### src/rtl/dmem_arbiter_pkg.sv
`default_nettype none
// ============================================================================
// Module   : dmem_pkg
// Purpose  : Shared types and default constants for the data-memory arbiter.
// Revision : 1.0  initial release
// ============================================================================
package dmem_pkg;

  localparam int DEF_ADDR_W       = 32;
  localparam int DEF_DATA_W       = 32;
  localparam int DEF_MEM_DEPTH    = 64;
  localparam int DEF_STARVE_LIMIT = 4;

  typedef enum logic [0:0] {
    ARB    = 1'b0,
    LOCKED = 1'b1
  } arb_state_e;

  typedef enum logic [0:0] {
    OWN_CPU  = 1'b0,
    OWN_HOST = 1'b1
  } owner_e;

  // Width needed to hold the values 0..limit inclusive.
  function automatic int cnt_width(input int limit);
    return (limit < 1) ? 1 : $clog2(limit + 1);
  endfunction

endpackage
`default_nettype wire

### src/rtl/dmem_arbiter_if.sv
`default_nettype none
// ============================================================================
// Module   : dmem_arbiter_if
// Purpose  : CPU, host and memory signal bundle around the arbiter.
//            host_lock exists only when DMEM_HOST_LOCK_EN is defined.
// Revision : 1.0  initial release
// ============================================================================
interface dmem_arbiter_if #(
  parameter int ADDR_W = 32,
  parameter int DATA_W = 32
);
  logic              cpu_req;
  logic              cpu_we;
  logic [ADDR_W-1:0] cpu_addr;
  logic [DATA_W-1:0] cpu_wdata;
  logic [DATA_W-1:0] cpu_rdata;
  logic              cpu_stall;

  logic              host_req;
  logic              host_we;
  logic [ADDR_W-1:0] host_addr;
  logic [DATA_W-1:0] host_wdata;
  logic              host_gnt;
  logic [DATA_W-1:0] host_rdata;
  logic              host_rvalid;
`ifdef DMEM_HOST_LOCK_EN
  logic              host_lock;
`endif

  logic              mem_we;
  logic [ADDR_W-1:0] mem_addr;
  logic [DATA_W-1:0] mem_wdata;
  logic [DATA_W-1:0] mem_rdata;

  logic              oob_err;

  modport slave (
`ifdef DMEM_HOST_LOCK_EN
    input  host_lock,
`endif
    input  cpu_req, cpu_we, cpu_addr, cpu_wdata,
    output cpu_rdata, cpu_stall,
    input  host_req, host_we, host_addr, host_wdata,
    output host_gnt, host_rdata, host_rvalid,
    output mem_we, mem_addr, mem_wdata,
    input  mem_rdata,
    output oob_err
  );

  modport master (
`ifdef DMEM_HOST_LOCK_EN
    output host_lock,
`endif
    output cpu_req, cpu_we, cpu_addr, cpu_wdata,
    input  cpu_rdata, cpu_stall,
    output host_req, host_we, host_addr, host_wdata,
    input  host_gnt, host_rdata, host_rvalid,
    input  mem_we, mem_addr, mem_wdata,
    output mem_rdata,
    input  oob_err
  );

endinterface
`default_nettype wire

### src/rtl/dmem_arbiter_starve_counter.sv
`default_nettype none
// ============================================================================
// Module   : starve_counter
// Purpose  : Saturating count of consecutive denied host cycles.
// Revision : 1.0  initial release
// ============================================================================
module starve_counter
  import dmem_pkg::*;
#(
  parameter int LIMIT = DEF_STARVE_LIMIT
) (
  input  wire logic clk,
  input  wire logic rst,
  input  wire logic inc,
  input  wire logic clr,
  output logic      limit_reached
);

  localparam int CNT_W = cnt_width(LIMIT);
  localparam logic [CNT_W-1:0] C_LIMIT = CNT_W'(LIMIT);

  logic [CNT_W-1:0] cnt_q;
  logic [CNT_W-1:0] cnt_d;

  assign limit_reached = (cnt_q == C_LIMIT);

  // Clear has priority so a grant and a denial can never both count.
  always_comb begin
    cnt_d = cnt_q;
    if (clr) begin
      cnt_d = '0;
    end else if (inc && !limit_reached) begin
      cnt_d = cnt_q + 1'b1;
    end
  end

  always_ff @(posedge clk) begin
    if (!rst) begin
      cnt_q <= '0;
    end else begin
      cnt_q <= cnt_d;
    end
  end

endmodule
`default_nettype wire

### src/rtl/dmem_arbiter.sv
`default_nettype none
// ============================================================================
// Module   : dmem_arbiter
// Purpose  : Shares single-port data memory between CPU (priority) and host,
//            with bounded host starvation. DMEM_HOST_LOCK_EN adds host_lock.
// Revision : 1.0  initial release
// ============================================================================
module dmem_arbiter
  import dmem_pkg::*;
#(
  parameter int ADDR_W       = DEF_ADDR_W,
  parameter int DATA_W       = DEF_DATA_W,
  parameter int MEM_DEPTH    = DEF_MEM_DEPTH,
  parameter int STARVE_LIMIT = DEF_STARVE_LIMIT
) (
  input  wire logic     clk,
  input  wire logic     rst,
  dmem_arbiter_if.slave bus
);

  arb_state_e        state_q;
  arb_state_e        state_d;
  owner_e            w_owner;
  logic              w_locked;
  logic              w_starve_max;
  logic              w_host_win;
  logic              w_own_req;
  logic              w_own_we;
  logic [ADDR_W-1:0] w_own_addr;
  logic [DATA_W-1:0] w_own_wdata;
  logic              w_in_range;
  logic              w_access;

  logic [DATA_W-1:0] host_rdata_q;
  logic [DATA_W-1:0] host_rdata_d;
  logic              host_rvalid_q;
  logic              host_rvalid_d;
  logic              oob_err_q;
  logic              oob_err_d;

  assign w_locked = (state_q == LOCKED);

  // rst is active-low: every grant is suppressed while it is held low.
  assign w_host_win = rst && bus.host_req &&
                      (w_locked || !bus.cpu_req || w_starve_max);

  // A lock keeps host ownership even on cycles without a host request.
  assign w_owner = (w_host_win || (rst && w_locked)) ? OWN_HOST : OWN_CPU;

  starve_counter #(
    .LIMIT (STARVE_LIMIT)
  ) u_starve_counter (
    .clk           (clk),
    .rst           (rst),
    .inc           (bus.host_req && !w_host_win),
    .clr           (w_host_win || !bus.host_req || w_locked),
    .limit_reached (w_starve_max)
  );

  always_comb begin
    w_own_req   = bus.cpu_req;
    w_own_we    = bus.cpu_we;
    w_own_addr  = bus.cpu_addr;
    w_own_wdata = bus.cpu_wdata;
    if (w_owner == OWN_HOST) begin
      w_own_req   = bus.host_req;
      w_own_we    = bus.host_we;
      w_own_addr  = bus.host_addr;
      w_own_wdata = bus.host_wdata;
    end
  end

  assign w_in_range = (w_own_addr < ADDR_W'(MEM_DEPTH));
  assign w_access   = rst && w_own_req;

  assign bus.mem_we    = w_access && w_own_we && w_in_range;
  assign bus.mem_addr  = w_own_addr;
  assign bus.mem_wdata = w_own_wdata;

  assign bus.host_gnt  = w_host_win;
  assign bus.cpu_stall = rst && bus.cpu_req && (w_owner == OWN_HOST);
  assign bus.cpu_rdata = (rst && bus.cpu_req && (w_owner == OWN_CPU) && w_in_range)
                         ? bus.mem_rdata : '0;

  assign bus.host_rdata  = host_rdata_q;
  assign bus.host_rvalid = host_rvalid_q;
  assign bus.oob_err     = oob_err_q;

  always_comb begin
    host_rdata_d  = host_rdata_q;
    host_rvalid_d = 1'b0;
    oob_err_d     = oob_err_q || (w_access && !w_in_range);
    if (w_host_win && !bus.host_we) begin
      host_rvalid_d = 1'b1;
      host_rdata_d  = w_in_range ? bus.mem_rdata : '0;
    end
  end

  always_comb begin
    state_d = state_q;
`ifdef DMEM_HOST_LOCK_EN
    case (state_q)
      ARB:     if (w_host_win && bus.host_lock) state_d = LOCKED;
      LOCKED:  if (!bus.host_lock)              state_d = ARB;
      default: state_d = ARB;
    endcase
`else
    state_d = ARB;
`endif
  end

  always_ff @(posedge clk) begin
    if (!rst) begin
      state_q       <= ARB;
      host_rdata_q  <= '0;
      host_rvalid_q <= 1'b0;
      oob_err_q     <= 1'b0;
    end else begin
      state_q       <= state_d;
      host_rdata_q  <= host_rdata_d;
      host_rvalid_q <= host_rvalid_d;
      oob_err_q     <= oob_err_d;
    end
  end

endmodule
`default_nettype wire

### src/flat_wrapper.sv
// flat-port wrapper written by rule: the top's interface ports become plain ports
module dmem_arbiter_flat import dmem_pkg::*;
#(
  parameter int ADDR_W       = DEF_ADDR_W,
  parameter int DATA_W       = DEF_DATA_W,
  parameter int MEM_DEPTH    = DEF_MEM_DEPTH,
  parameter int STARVE_LIMIT = DEF_STARVE_LIMIT
)
  (clk, rst, bus_cpu_req, bus_cpu_we, bus_cpu_addr, bus_cpu_wdata, bus_cpu_rdata, bus_cpu_stall, bus_host_req, bus_host_we, bus_host_addr, bus_host_wdata, bus_host_gnt, bus_host_rdata, bus_host_rvalid, bus_mem_we, bus_mem_addr, bus_mem_wdata, bus_mem_rdata, bus_oob_err);
  dmem_arbiter_if #(.ADDR_W(ADDR_W), .DATA_W(DATA_W)) bus_i ();
  input  wire logic clk;
  input  wire logic rst;
  input wire logic [$bits(bus_i.cpu_req)-1:0] bus_cpu_req;
  input wire logic [$bits(bus_i.cpu_we)-1:0] bus_cpu_we;
  input wire logic [$bits(bus_i.cpu_addr)-1:0] bus_cpu_addr;
  input wire logic [$bits(bus_i.cpu_wdata)-1:0] bus_cpu_wdata;
  output wire logic [$bits(bus_i.cpu_rdata)-1:0] bus_cpu_rdata;
  output wire logic [$bits(bus_i.cpu_stall)-1:0] bus_cpu_stall;
  input wire logic [$bits(bus_i.host_req)-1:0] bus_host_req;
  input wire logic [$bits(bus_i.host_we)-1:0] bus_host_we;
  input wire logic [$bits(bus_i.host_addr)-1:0] bus_host_addr;
  input wire logic [$bits(bus_i.host_wdata)-1:0] bus_host_wdata;
  output wire logic [$bits(bus_i.host_gnt)-1:0] bus_host_gnt;
  output wire logic [$bits(bus_i.host_rdata)-1:0] bus_host_rdata;
  output wire logic [$bits(bus_i.host_rvalid)-1:0] bus_host_rvalid;
  output wire logic [$bits(bus_i.mem_we)-1:0] bus_mem_we;
  output wire logic [$bits(bus_i.mem_addr)-1:0] bus_mem_addr;
  output wire logic [$bits(bus_i.mem_wdata)-1:0] bus_mem_wdata;
  input wire logic [$bits(bus_i.mem_rdata)-1:0] bus_mem_rdata;
  output wire logic [$bits(bus_i.oob_err)-1:0] bus_oob_err;
  assign bus_i.cpu_req = bus_cpu_req;
  assign bus_i.cpu_we = bus_cpu_we;
  assign bus_i.cpu_addr = bus_cpu_addr;
  assign bus_i.cpu_wdata = bus_cpu_wdata;
  assign bus_cpu_rdata = bus_i.cpu_rdata;
  assign bus_cpu_stall = bus_i.cpu_stall;
  assign bus_i.host_req = bus_host_req;
  assign bus_i.host_we = bus_host_we;
  assign bus_i.host_addr = bus_host_addr;
  assign bus_i.host_wdata = bus_host_wdata;
  assign bus_host_gnt = bus_i.host_gnt;
  assign bus_host_rdata = bus_i.host_rdata;
  assign bus_host_rvalid = bus_i.host_rvalid;
  assign bus_mem_we = bus_i.mem_we;
  assign bus_mem_addr = bus_i.mem_addr;
  assign bus_mem_wdata = bus_i.mem_wdata;
  assign bus_i.mem_rdata = bus_mem_rdata;
  assign bus_oob_err = bus_i.oob_err;
  dmem_arbiter #(.ADDR_W(ADDR_W), .DATA_W(DATA_W), .MEM_DEPTH(MEM_DEPTH), .STARVE_LIMIT(STARVE_LIMIT)) u_core (.clk(clk), .rst(rst), .bus(bus_i));
endmodule
### config.mk
export PLATFORM = ihp-sg13g2
export DESIGN_NAME = dmem_arbiter_flat
export DESIGN_NICKNAME = d
export VERILOG_FILES = /design/src/rtl/dmem_arbiter_pkg.sv /design/src/rtl/dmem_arbiter_if.sv /design/src/rtl/dmem_arbiter_starve_counter.sv /design/src/rtl/dmem_arbiter.sv /design/src/flat_wrapper.sv
export SDC_FILE = /design/constraint.sdc
export NUM_CORES = 1
export LEC_CHECK = 0
export ABC_AREA = 1
export ABC_CLOCK_PERIOD_IN_PS = 1900
export CORE_UTILIZATION = 64
export CTS_CLUSTER_SIZE = 5
export DETAILED_ROUTE_END_ITERATION = 10
export DONT_BUFFER_PORTS = 1
export GPL_TIMING_DRIVEN = 0
export PLACE_DENSITY = 0.84
export REMOVE_ABC_BUFFERS = 1
export SYNTH_ARGS = -nofsm -noshare
export SYNTH_HDL_FRONTEND = slang
export SYNTH_SLANG_ARGS = --single-unit
### constraint.sdc
create_clock -name clk -period 1.9 [get_ports clk]
set_clock_uncertainty 0.15 [all_clocks]
set_input_delay 0.19 -clock clk [delete_from_list [all_inputs] [get_ports clk]]
set_output_delay 0.19 -clock clk [all_outputs]
set_load 0.005 [all_outputs]
==> results.txt <==
placed cell area: 0.00543 mm²
NetSw: 382 µW
distinct cell type count after synthesis: 19
Initial Util: 0.665
register area share after synthesis: 0.351
min setup slack post-route: -380 ps
TritonCTS clock tree: built
WL Metal4: 3380 µm
Clock power frac: 0.222
Antenna Nets Post-Route: 0
initial antenna violation count: 0
f_max: 439 MHz
VDD IR max: 3370 µV
Avg Cell Area, Syn: 13.1 µm²
fin crit share: 1.20
DRT Pass-1 Iters: 5
critical path required time: 1560 ps
Cells after DPL: 441
final cell count without fillers: 525
Final Wtd Congestion: 0.774
Syn Std Cell Area: 0.00516 mm²
vias in the first global route: 3249
flops & latches, synth: 37
gr usage total: 0.177
final core utilization: 0.900
power density cells: 250 mW/mm²
Comb power frac: 0.150
Synth Instances: 393
Metal3 WL post-DR: 9700 µm
RSZ-0062 raised after global routing: yes
Setup WS pre-CTS: -1000 ps
most frequent cells in the layout: 76 x buf_1, 45 x nand3_1, 39 x nor2_2
drt initial violations: 644
Worst path max stage delay: 210 ps
number of max-cap violations: 0
Clock Latency Late Sink: 230 ps
fin area: 0.00699 mm²
Setup crit start kind: input pin
status: finished, violations left
root buffer cell: buf_4
leakage power: 0.119 µW
FP Rows: 23
failing checks: setup timing
antenna diode count: 0
worst path cell trace: nand2_2 > inv_2 > buf_1 > buf_1 > buf_1 > nand3_1 > nand2_1 > nand2_1 > nor2_1 > nand2_1 > nor2b_2 > buf_8 > buf_8 > nand3_1 > nor2_2
Net count, final: 690
Sequential Power Share: 0.628
final period demand of the worst path: 2280 ps
routed via count: 3859
core footprint: 0.00776 mm²
max-fanout violation count: 0
Tap Cells: 0
Synth Warn #: 1
Die W: 125 µm
die area: 0.0156 mm²
total wire length: 23400 µm
Clock Path Buffers: 2
Hold WC Path Type: in2reg
share of layout cells above drive strength 1: 0.238
switching share of total power: 0.218
Setup CP Type: in2out
Clock transition at path regs: 50 ps
Final Max Slew Viols: 0
largest net degree at the start of global routing: 34
wl on Metal2: 10300 µm
WL/cell: 44.6 µm
Pint: 1370 µW
clk sinks: 37
most common cell after layout, fill and taps aside: buf_1
endpoints failing setup: 72
CP endpoint kind: output port
Worst Path Arrival: 1940 ps
drt drc: 0
crit path max fanout: 8
vias per inst: 7.35
H-tree depth: 3
first-pass GRT wire length: 29300 µm
Rel. slew slack: 0.887
Syn-to-layout area delta: 35.3%
TritonCTS buffer count: 9
Final HPWL DP: 15000 µm
Die Height: 125 µm
I/O Buffers: 0
Ports: 299
Hold Fails Final Rpt: 0
Overflow after GRT: 0
Slowest cell on crit path: buf_1
worst slew pin tran: 284 ps
TNS Setup: -15550 ps
-- metrics by stage --
step,power (µW),hold WS (ps)
6_report,1750,22.3
3_3_place_gp,1290,141
5_1_grt,1790,23.1
4_1_cts,1690,6.07
3_5_place_dp,1300,145
2_1_floorplan,1240,119
-- cell usage after synthesis --
library cell | count | area, µm²
a21oi_1 | 35 | 318
buf_1 | 20 | 145
buf_2 | 9 | 81.6
buf_8 | 4 | 94.3
dfrbpq_1 | 37 | 1810
inv_1 | 34 | 185
inv_2 | 1 | 7.26
mux2_1 | 38 | 689
nand2_1 | 48 | 348
nand2_2 | 3 | 32.7
nand2b_1 | 22 | 200
nand3_1 | 45 | 408
nand3b_1 | 11 | 140
nor2_1 | 43 | 312
nor2_2 | 1 | 10.9
nor2b_1 | 3 | 27.2
nor3_1 | 1 | 9.07
o21ai_1 | 37 | 336
tiehi | 1 | 7.26
-- final timing paths --
check / start / end / slack (ps) / cells after the start
worst min register to register: u_core.bus.oob_err / u_core.bus.oob_err / 210 / 2
worst max register to register: u_core.u_starve_counter.cnt_q[1] / u_core.bus.host_rdata[21] / -280 / 20
worst min-delay path: bus_mem_rdata[6] / u_core.bus.host_rdata[6] / 20 / 3
worst max-delay path: bus_host_req / bus_cpu_rdata[30] / -380 / 15
-- cell families (layout without fill, tap and decap cells) --
group | after synthesis | count (layout) | share of synthesized area
flops | 37 | 37 | 0.351
other cells | 1 | 37 | 0.00141
simple gates | 177 | 177 | 0.288
compound gates | 72 | 72 | 0.126
buf+inv | 68 | 164 | 0.0994
mux | 38 | 38 | 0.134
-- critical path: cells and delay by family --
kind | cells | cell delay [ps]
AND/OR/NAND/NOR | 9 | 900
buffers and inverters | 6 | 840
-- power groups by stage --
stage | Combinational, µW | Sequential (µW) | Clock (µW)
after floorplan | 142 | 1100 | 0
after global placement | 178 | 1110 | 0
after detailed placement | 189 | 1110 | 0
after CTS | 233 | 1100 | 362
after global routing | 281 | 1100 | 415
final | 263 | 1100 | 389
-- sequential cells by signal (all words and copies together) (netlist names) --
signal / cells
u_core.u_starve_counter.cnt_q: 3
u_core.bus.host_rvalid: 1
u_core.bus.host_rdata: 32
u_core.bus.oob_err: 1
-- per-layer routing --
layer / GRT usage / part of all wire
Metal5: 0 / 0.0015
Metal4: 0.0362 / 0.14
Metal3: 0.246 / 0.41
Metal2: 0.458 / 0.44
-- timing repair --
action / 4_1_cts / 5_1_grt
gates resized for setup: 113 / 45
hold endpoints to repair: 34 / 0
setup endpoints to repair: 102 / 86
pin swaps: 41 / 37
hold buffers: 3 / 0
gates cloned: 0 / 0
setup buffers: 75 / 16
-- layout make-up --
type	instances	area, µm²
multi-input cells	287	3120
flip-flops and latches	37	1820
repair buffers	117	1440
fillers	214	777
tie cells	37	269
inverters	35	200
clock buffers	9	131
clock inverters	3	16.3
Note: power is estimated with default switching activity, not from simulation.
